$ cat src/rtl/regfile_writeback.sv
// regfile_writeback: post-reset register clear sweep, then an in-order writeback FIFO draining into the register file.
// Optional forwarding of pending values when REGFILE_WB_BYPASS_EN is defined.
module regfile_writeback #(
    parameter int DEPTH = 4
) (
    input  logic                     clk,
    input  logic                     reset,
    input  logic                     in_valid,
    output logic                     in_ready,
    input  logic [4:0]               in_rd,
    input  logic [63:0]              in_data,
    output logic [4:0]               RD,
    output logic [63:0]              WriteData,
    output logic                     RegWrite,
    input  logic [4:0]               q_rs1,
    input  logic [4:0]               q_rs2,
    output logic                     hazard1,
    output logic                     hazard2,
    output logic                     busy,
    output logic [$clog2(DEPTH):0]   count
`ifdef REGFILE_WB_BYPASS_EN
    ,
    output logic                     fwd1_valid,
    output logic [63:0]              fwd1_data,
    output logic                     fwd2_valid,
    output logic [63:0]              fwd2_data
`endif
);
    localparam int AW = $clog2(DEPTH);
    localparam int CW = AW + 1;
    typedef enum logic {CLEAR, RUN} state_t;
    state_t state;
    logic [4:0] idx;
    logic [AW-1:0] rp, wp;
    logic [4:0] rd_mem [DEPTH];
    logic [63:0] data_mem [DEPTH];
    logic push, pop, hit1, hit2;
    assign busy = state == CLEAR;
    assign in_ready = state == RUN && count < CW'(DEPTH);
    assign push = in_valid && in_ready && in_rd != 5'd0;
    assign pop = count != '0;
    // idx wraps from 31 to 0, which marks the sweep as finished
    always_ff @(posedge clk) begin
        if (reset) begin
            state <= CLEAR;
            idx <= 5'd1;
            rp <= '0;
            wp <= '0;
            count <= '0;
            RegWrite <= 1'b0;
            RD <= '0;
            WriteData <= '0;
        end else if (state == CLEAR) begin
            RegWrite <= idx != 5'd0;
            if (idx != 5'd0) begin
                RD <= idx;
                WriteData <= '0;
                idx <= idx + 5'd1;
            end else begin
                state <= RUN;
            end
        end else begin
            if (push) begin
                rd_mem[wp] <= in_rd;
                data_mem[wp] <= in_data;
                wp <= wp + 1'b1;
            end
            RegWrite <= pop;
            if (pop) begin
                RD <= rd_mem[rp];
                WriteData <= data_mem[rp];
                rp <= rp + 1'b1;
            end
            count <= count + CW'(push) - CW'(pop);
        end
    end
    always_comb begin
        hit1 = RegWrite && RD == q_rs1;
        hit2 = RegWrite && RD == q_rs2;
        for (int i = 0; i < DEPTH; i++) begin
            if (CW'(i) < count) begin
                hit1 = hit1 || rd_mem[rp + AW'(i)] == q_rs1;
                hit2 = hit2 || rd_mem[rp + AW'(i)] == q_rs2;
            end
        end
        hazard1 = !busy && q_rs1 != 5'd0 && hit1;
        hazard2 = !busy && q_rs2 != 5'd0 && hit2;
    end
`ifdef REGFILE_WB_BYPASS_EN
    // later FIFO slots are younger, so the last match wins over the outgoing write
    always_comb begin
        fwd1_data = WriteData;
        fwd2_data = WriteData;
        for (int i = 0; i < DEPTH; i++) begin
            if (CW'(i) < count && rd_mem[rp + AW'(i)] == q_rs1) fwd1_data = data_mem[rp + AW'(i)];
            if (CW'(i) < count && rd_mem[rp + AW'(i)] == q_rs2) fwd2_data = data_mem[rp + AW'(i)];
        end
        fwd1_valid = hazard1;
        fwd2_valid = hazard2;
    end
`endif
endmodule

$ cat config.mk
export PLATFORM = asap7
export DESIGN_NAME = regfile_writeback
export DESIGN_NICKNAME = d
export VERILOG_FILES = /design/src/rtl/regfile_writeback.sv
export SDC_FILE = /design/constraint.sdc
export NUM_CORES = 1
export LEC_CHECK = 0
export BUFFER_PORTS_ARGS = -buffer_cell BUFx3_ASAP7_75t_R
export CAP_MARGIN = 25
export CORE_MARGIN = 2
export CORE_UTILIZATION = 45
export CORNER = BC
export CTS_CLUSTER_DIAMETER = 40
export CTS_CLUSTER_SIZE = 16
export DETAILED_ROUTE_END_ITERATION = 10
export GPL_TIMING_DRIVEN = 0
export PLACE_DENSITY = 0.63
export SETUP_SLACK_MARGIN = 15.0
export SYNTH_ARGS = -nofsm -noshare
export SYNTH_HDL_FRONTEND = slang
export SYNTH_SLANG_ARGS = --single-unit
$ cat constraint.sdc
# times in ps, capacitances in fF
create_clock -name clk -period 320 [get_ports clk]
set_clock_uncertainty 5 [all_clocks]
set_input_delay 64 -clock clk [delete_from_list [all_inputs] [get_ports clk]]
set_output_delay 64 -clock clk [all_outputs]
set_load 1 [all_outputs]
==> out/results.txt, run 1 <==
setup repair after global routing missed its margin -> true
Flop pwr share -> 47.2%
Core Region -> 543 µm²
Initial Util -> 45.7%
Hold Fails Final Rpt -> 0
Root Driver -> BUFx8
final cell count without fillers -> 2261
Register Area -> 105 µm²
final hold slack -> 2.16 ps
leakage -> 200 nW
period utilization -> 116%
largest net degree at the start of global routing -> 17
CP startpoint kind -> flop
Avg WL per Cell -> 2.65 µm
CTS Buf Count -> 26
clock power share -> 22.4%
Comb power frac -> 30.4%
drt first pass iters -> 4
Power Density -> 21500 nW/µm²
vias in the first global route -> 15749
crit path DAT -> 303 ps
Core Rows -> 86
clk slew on worst S/H paths -> 13 ps
Ports -> 159
GRT Resource Usage Total -> 9.18%
Port Buffers -> 147
Final setup viols -> 2
sequential fraction of the synthesis area -> 42.4%
Slew Viols, Final -> 0
Routability Congestion -> 0.568
Via Count -> 17216
H-tree levels -> 1
Die W -> 27.5 µm
Diodes inserted -> 0
Synth area leader -> DFFHQNx1
Yosys cell types -> 37
multi-input logic area -> 119 µm²
Req. time, crit path -> 251 ps
synthesis warning total -> 1
clock sink count -> 361
final worst slack -> -51.5 ps
Remaining DRCs -> 0
min Tclk post-route -> 372 ps
routed wire length -> 6000 µm
Detail Route Antenna Nets -> 0
most instantiated cells after synthesis -> DFFHQNx1, NOR2x1, AO21x1
crit end category -> output port
Die Ht -> 27.5 µm
Syn Inst Count -> 1852
synthesis-to-layout area growth -> 12.5%
Switch Pwr -> 1.69 mW
Max VDD drop -> 5380 µV
min-delay worst type -> primary input to flop
Final Core Density -> 51.4%
full die area -> 755 µm²
Clock Path Buffers -> 3
Max-slew headroom -> 71.6%
dpl hpwl -> 4260 µm
max_cap viols -> 0
fmax -> 2690 MHz
count leader, synth -> DFFHQNx1
share of the synthesized area in the top cell type -> 42.4%
GR Overflow Total -> 0
Placed Cells -> 2171
Fill cells -> 2756
Vias/cell -> 7.61
CTS tree -> built
drt first-iter violations -> 402
Post-Syn Area -> 248 µm²
Nets -> 2171
switching share of total power -> 28.2%
violated checks -> negative setup slack
share of cells above drive strength 1 -> 39.3%
dpl ws -> 12.0 ps
first-pass GRT wire length -> 8950 µm
Async S/R FF share, synth -> 0%
Synth area leaders -> DFFHQNx1, NOR2x1, AO21x2
worst slew pin tran -> 90.8 ps
critical path fanouts, max -> 10
Synth Net Count -> 1934
status -> finished with violations
Avg Inst Size Synth -> 0.134 µm²
#FFs+latches synth -> 361
worst-skew pair later-pin latency -> 73 ps
critical path class -> flop to output port
Fin Setup TNS -> -99.5 ps
Pint -> 4.30 mW
ys flop type -> DFFHQNx1
==> final timing paths <==
check / from / endpoint / slack [ps] / cells after the start
worst max-delay path: rp[0] / hazard2 / -52 / 9
worst min-delay path: in_data[26] / data_mem[0][26] / 2 / 2
worst max register to register: state / WriteData[62] / 58 / 6
worst min register to register: WriteData[52] / WriteData[52] / 39 / 2
==> power by group through the flow <==
| stage | combinational, mW | sequential (mW) | clock, mW |
|---|---|---|---|
| global route | 1.91 | 2.85 | 1.41 |
| global placement | 1.78 | 2.88 | 0 |
| finish | 1.82 | 2.83 | 1.34 |
| floorplan | 1.51 | 2.86 | 0 |
| detailed placement | 1.80 | 2.89 | 0 |
| CTS | 1.82 | 2.83 | 1.36 |
==> layout make-up <==
cell class	instances	share of cell area, %
sequential	361	37.7
tap	172	1.80
clock inverter	1	0.0418
buffer	147	6.19
inverter	161	2.57
clock buffer	27	2.95
multi-input combinational	1183	42.5
timing repair buffer	209	6.23
==> registers in the layout, indices dropped and copies added (netlist names), named ones only <==
name	flops
state	1
count	3
RegWrite	1
wp	2
rd_mem	20
idx	5
WriteData	64
RD	5
rp	2
data_mem	256
==> metal layers <==
layer | GRT usage, % | wire length, µm | up-vias
M3 | 18.8 | 2870 | 858
M2 | 21.8 | 2500 | 9602
M4 | 1.83 | 433 | 131
M6 | 0 | 0 | 0
M1 | - | - | 6625
M5 | 1.98 | 201 | 0
M7 | 0 | 0 | -
==> per-stage QoR <==
step / instance area, µm² / power [mW]
after floorplan: 248 / 4.37
after global placement: 266 / 4.66
after detailed placement: 266 / 4.68
after CTS: 278 / 6.01
after global routing: 279 / 6.17
final: 279 / 5.99
==> cell families (layout without fill, tap and decap cells) <==
logic type      count (synthesis)  after routing  share of synthesized area, %
xor+xnor                       58             58                          3.78
simple gates                  497            497                          17.7
compound gates                628            628                          26.3
flops                         361            361                          42.4
buf+inv                       308            545                          9.78
==> cell usage in the layout, fill, tap and decap left out, types with 3 or more instances in the layout <==
master / count
DFFHQNx1: 359
NOR2x1: 282
AO21x1: 193
AO21x2: 182
BUFx3: 181
INVx1: 156
BUFx2: 133
NAND2x1: 98
OA211x2: 89
AO32x1: 66
OR2x2: 65
OAI21x1: 65
XNOR2x2: 31
BUFx12f: 28
BUFx16f: 24
XOR2x2: 22
AND2x2: 19
OA21x2: 15
AND3x1: 11
AOI21x1: 10
BUFx4f: 9
AND4x1: 8
BUFx6f: 5
OR4x1: 4
AND4x2: 4
XNOR2x1: 3
OR3x1: 3
BUFx8: 3
==> critical path: stages, from the launching register on <==
cell	delay, ps
DFFHQNx1	48
BUFx6f	22
NAND2x1	9
OA211x2	27
AO21x2	21
XNOR2x2	21
AND4x1	21
AO32x1	22
OA31x2	21
BUFx3	13
==> what timing repair did <==
action,4_1_cts,5_1_grt
pin swaps,0,0
setup buffers,1,0
hold endpoints to repair,103,20
hold buffers,46,15
resized for setup,9,2
setup endpoints to repair,2,3
No activity file was read; power rests on OpenSTA's default activity.
==> run 2, diff against run 1 <==
Settings changed: CORE_UTILIZATION 45 to 40, PLACE_DENSITY 0.63 to 0.57.
==> run 2 against run 1 <==
  * The run still ends with negative setup slack unresolved
  * Critical endpoint unchanged
  * Maximum frequency grew 0.29%
  * Routed wire length grew 4.3%
  * Die area grew 11%
  * Non-clock buffer count grew 2
  * Global-route usage shrank 0.51 points
  * Total power is essentially flat
  * Critical path depth is the same
  * Design area grew 0.25%
  * Via count grew 0.26%
  * Clock power is essentially flat
==> out/results.txt, run 2 (synthesis results as in run 1) <==
clock sink count -> 361
commonest non-fill, non-tap cell in the layout -> DFFHQNx1
top flop regs -> data_mem: 256 flops, WriteData: 64 flops, rd_mem: 20 flops
Most flops, register -> data_mem
Via Count -> 17260
R2R setup slack -> 56 ps
final hold slack -> 2.50 ps
leakage -> 201 nW
share of cells above drive strength 1 -> 39.6%
min-delay worst type -> primary input to flop
Nets -> 2173
CP startpoint kind -> flop
Core Region -> 610 µm²
Req. time, crit path -> 251 ps
Diodes inserted -> 0
drt first-iter violations -> 291
max_cap viols -> 0
cells along the critical path -> BUFx6f, NAND2x1, OA211x2, AO21x2, XNOR2x2, AND4x1, AO32x1, OA31x2, BUFx3
critical path fanouts, max -> 5
Remaining DRCs -> 0
dpl hpwl -> 4410 µm
Max-slew headroom -> 75.7%
final worst slack -> -50.5 ps
Slew Viols, Final -> 0
Core Rows -> 91
fmax -> 2700 MHz
Root Driver -> BUFx8
Die W -> 28.9 µm
crit path DAT -> 301 ps
Avg WL per Cell -> 2.75 µm
Power Density -> 21400 nW/µm²
min Tclk post-route -> 370 ps
Largest register FFs -> 256
CTS tree -> built
GRT Resource Usage Total -> 8.67%
crit-path leading delay family -> compound AO/OA/AOI/OAI gates
Fin Setup TNS -> -100 ps
Hold Fails Final Rpt -> 0
Register Area -> 105 µm²
Final setup viols -> 2
worst-skew pair later-pin latency -> 74 ps
most frequent cells in the layout -> DFFHQNx1, NOR2x1, AO21x1
multi-input logic area -> 119 µm²
clk slew on worst S/H paths -> 12 ps
first-pass GRT wire length -> 9150 µm
Die Ht -> 28.9 µm
Port Buffers -> 147
Fill cells -> 3052
routed wire length -> 6250 µm
Crit path buffers/inverters -> 2
crit end category -> output port
Vias/cell -> 7.59
Ports -> 159
full die area -> 835 µm²
largest net degree at the start of global routing -> 17
worst slew pin tran -> 77.6 ps
synthesis-to-layout area growth -> 12.8%
Clock Path Buffers -> 3
Routability Congestion -> 0.578
violated checks -> negative setup slack
period utilization -> 116%
Initial Util -> 40.6%
Detail Route Antenna Nets -> 0
Max VDD drop -> 5230 µV
critical path class -> flop to output port
vias in the first global route -> 15529
max incr delay on CP -> 52 ps
setup repair after global routing missed its margin -> true
drt first pass iters -> 4
status -> finished with violations
Slowest-stage cell, CP -> DFFHQNx2
GR Overflow Total -> 0
CTS Buf Count -> 26
H-tree levels -> 1
-- run 2: metal layers --
metal,global-route usage (%),vias up,wire length (µm)
M5,1.69,0,201
M3,17.4,915,2940
M6,0,0,0
M4,2.04,136,486
M7,0,-,0
M2,21.0,9576,2620
M1,-,6633,-
-- run 2: repair_timing --
item / in CTS / in global routing
pin swaps: 0 / 1
endpoints found under the setup margin: 2 / 2
gates cloned: 0 / 1
gates resized for setup: 5 / 14
hold endpoints to repair: 167 / 3
hold buffers: 58 / 2
setup buffers: 2 / 1
-- run 2: worst paths after layout --
check	startpoint	to	cells after the start
worst min register to register	WriteData[47]	WriteData[47]	2
worst max register to register	state	WriteData[0]	6
worst max-delay path	rp[0]	hazard2	9
worst min-delay path	in_rd[0]	rd_mem[1][0]	2
-- run 2: per-stage QoR --
stage / instance area (µm²) / std cells / utilization, % / power (mW) / setup WS [ps]
6_report: 280 / 2273 / 45.8 / 6.00 / -50.5
4_1_cts: 279 / 2269 / 45.7 / 6.02 / -52.2
2_1_floorplan: 248 / 1852 / - / 4.37 / 49.6
3_3_place_gp: 266 / 2181 / 43.6 / 4.67 / 15.2
3_5_place_dp: 266 / 2181 / 43.6 / 4.69 / 13.5
5_1_grt: 280 / 2273 / 45.8 / 6.17 / -57.6
-- run 2: final cells by class --
| cell class | count | area share (%) |
|---|---|---|
| Multi-Input combinational cell | 1183 | 42.4 |
| Timing Repair Buffer | 211 | 6.33 |
| Sequential cell | 361 | 37.6 |
| Tap cell | 182 | 1.90 |
| Inverter | 161 | 2.56 |
| Buffer | 147 | 6.19 |
| Clock inverter | 1 | 0.0417 |
| Clock buffer | 27 | 2.94 |
-- run 2: where the power goes --
part | internal, mW | switching [mW]
Combinational | 1.10 | 0.730
Clock | 0.733 | 0.611
Sequential | 2.48 | 0.353
==> run 3, diff against run 2 <==
Settings changed: CORE_MARGIN 2 to unset, CORE_UTILIZATION 40 to 49, PLACE_DENSITY 0.57 to 0.67.
==> run 3 against run 2 <==
  * The run still ends with negative setup slack unresolved
  * Non-clock buffer count down 8
  * Combinational power about the same
  * Critical path depth did not move
  * Flip-flop and latch count stayed put
==> out/results.txt, run 3 (synthesis results as in run 1) <==
status -> finished with violations
violated checks -> negative setup slack
r2r worst-path depth -> 6
Nets -> 2165
crit path DAT -> 304 ps
commonest non-fill, non-tap cell in the layout -> DFFHQNx1
period utilization -> 116%
multi-input logic area -> 119 µm²
Final Instance Area -> 278 µm²
Diodes inserted -> 0
CP Capture Point -> hazard2
worst slew pin tran -> 91.5 ps
min-delay worst type -> primary input to flop
Die W -> 24.5 µm
Power Density -> 21500 nW/µm²
crit end category -> output port
R2R setup slack -> 62 ps
Clock Path Buffers -> 3
Root Driver -> BUFx8
dpl hpwl -> 3950 µm
Core Region -> 503 µm²
critical path class -> flop to output port
Placed Cells -> 2165
min Tclk post-route -> 373 ps
final cell count without fillers -> 2249
routed wire length -> 5590 µm
critical path fanouts, max -> 10
M2 usage -> 27.0%
Ports -> 159
most frequent cells in the layout -> DFFHQNx1, NOR2x1, AO21x1
M4 usage -> 2.05%
Core Rows -> 83
Vias/cell -> 7.57
Largest register FFs -> 256
clock sink count -> 361
GR Overflow Total -> 0
CTS tree -> built
full die area -> 600 µm²
fmax -> 2680 MHz
Avg WL per Cell -> 2.49 µm
setup repair after global routing missed its margin -> true
GRT Resource Usage Total -> 11.1%
CTS Buf Count -> 26
Placed Area -> 266 µm²
Via Count -> 17026
synthesis-to-layout area growth -> 12.2%
Detail Route Antenna Nets -> 0
GR peak layer -> M2
Die Ht -> 24.5 µm
drt first pass iters -> 3
Port Buffers -> 147
share of cells above drive strength 1 -> 39.2%
Most flops, register -> data_mem
largest net degree at the start of global routing -> 17
Max VDD drop -> 6760 µV
beginning of the worst hold path -> in_data[52]
leakage -> 200 nW
Fin Setup TNS -> -103 ps
Max-slew headroom -> 71.4%
Routability Congestion -> 0.584
Remaining DRCs -> 0
Initial Util -> 49.3%
Final setup viols -> 2
CP startpoint kind -> flop
clk slew on worst S/H paths -> 16 ps
Hold Fails Final Rpt -> 0
top flop regs -> data_mem: 256 flops, WriteData: 64 flops, rd_mem: 20 flops
first-pass GRT wire length -> 8430 µm
H-tree levels -> 1
Req. time, crit path -> 251 ps
Register Area -> 105 µm²
worst-skew pair later-pin latency -> 73 ps
Slew Viols, Final -> 0
drt first-iter violations -> 294
reg2reg start -> state
vias in the first global route -> 15600
Critical R2R Capture -> WriteData[61]
max_cap viols -> 0
Final Core Density -> 55.3%
final worst slack -> -52.5 ps
Fill cells -> 2677
M3 usage -> 22.9%
-- run 3: metal layers --
metal	wire [µm]	vias to the layer above	share of wire, %
M7	0	-	0
M6	0	0	0
M5	145	0	2.6
M4	450	140	8.0
M3	2700	810	48
M2	2290	9461	41
M1	-	6615	-
-- run 3: where the power goes --
| part | total (mW) | leakage (nW) | switching [mW] | internal (mW) |
|---|---|---|---|---|
| sequential | 2.83 | 50.8 | 0.355 | 2.47 |
| clock | 1.33 | 8.38 | 0.602 | 0.733 |
| combinational | 1.81 | 141 | 0.720 | 1.09 |
| total | 5.98 | 200 | 1.68 | 4.30 |
-- run 3: cell type report --
cell class / instances / share of cell area, %
Buffer: 147 / 6.18
Clock buffer: 27 / 2.95
Clock inverter: 1 / 0.0419
Inverter: 161 / 2.58
Multi-Input combinational cell: 1183 / 42.6
Sequential cell: 361 / 37.8
Tap cell: 166 / 1.74
Timing Repair Buffer: 203 / 6.11
-- run 3: critical path, stage by stage, from the launching register on --
cell and delay [ps]:
DFFHQNx1 36, BUFx3 20, INVx3 16, OA211x2 32, AO21x1 24, XNOR2x2 24
AND4x1 22, AO32x1 21, OA31x2 20, BUFx3 13
-- run 3: worst min path at each step --
stage / to / slack [ps] / cells past startpoint
after global routing: data_mem[3][14] / 0.02 / 2
after detailed placement: WriteData[43] / 39 / 2
final: data_mem[0][52] / 0.9 / 2
after floorplan: WriteData[11] / 40 / 2
after CTS: data_mem[3][14] / 0.4 / 2
after global placement: WriteData[43] / 38 / 2
-- run 3: what timing repair did --
action | CTS | global route
gates cloned | 1 | 0
setup buffers | 1 | 0
resized for setup | 8 | 3
setup endpoints to repair | 2 | 2
hold buffers | 51 | 3
hold endpoints to repair | 98 | 4
-- run 3: stage by stage --
stage / total power [mW] / setup WS, ps / hold WS (ps)
3_3_place_gp: 4.66 / 13.6 / 38.5
3_5_place_dp: 4.68 / 13.0 / 38.7
5_1_grt: 6.14 / -59.1 / 0.0231
4_1_cts: 5.99 / -52.6 / 0.450
2_1_floorplan: 4.37 / 49.6 / 39.9
6_report: 5.98 / -52.5 / 0.906
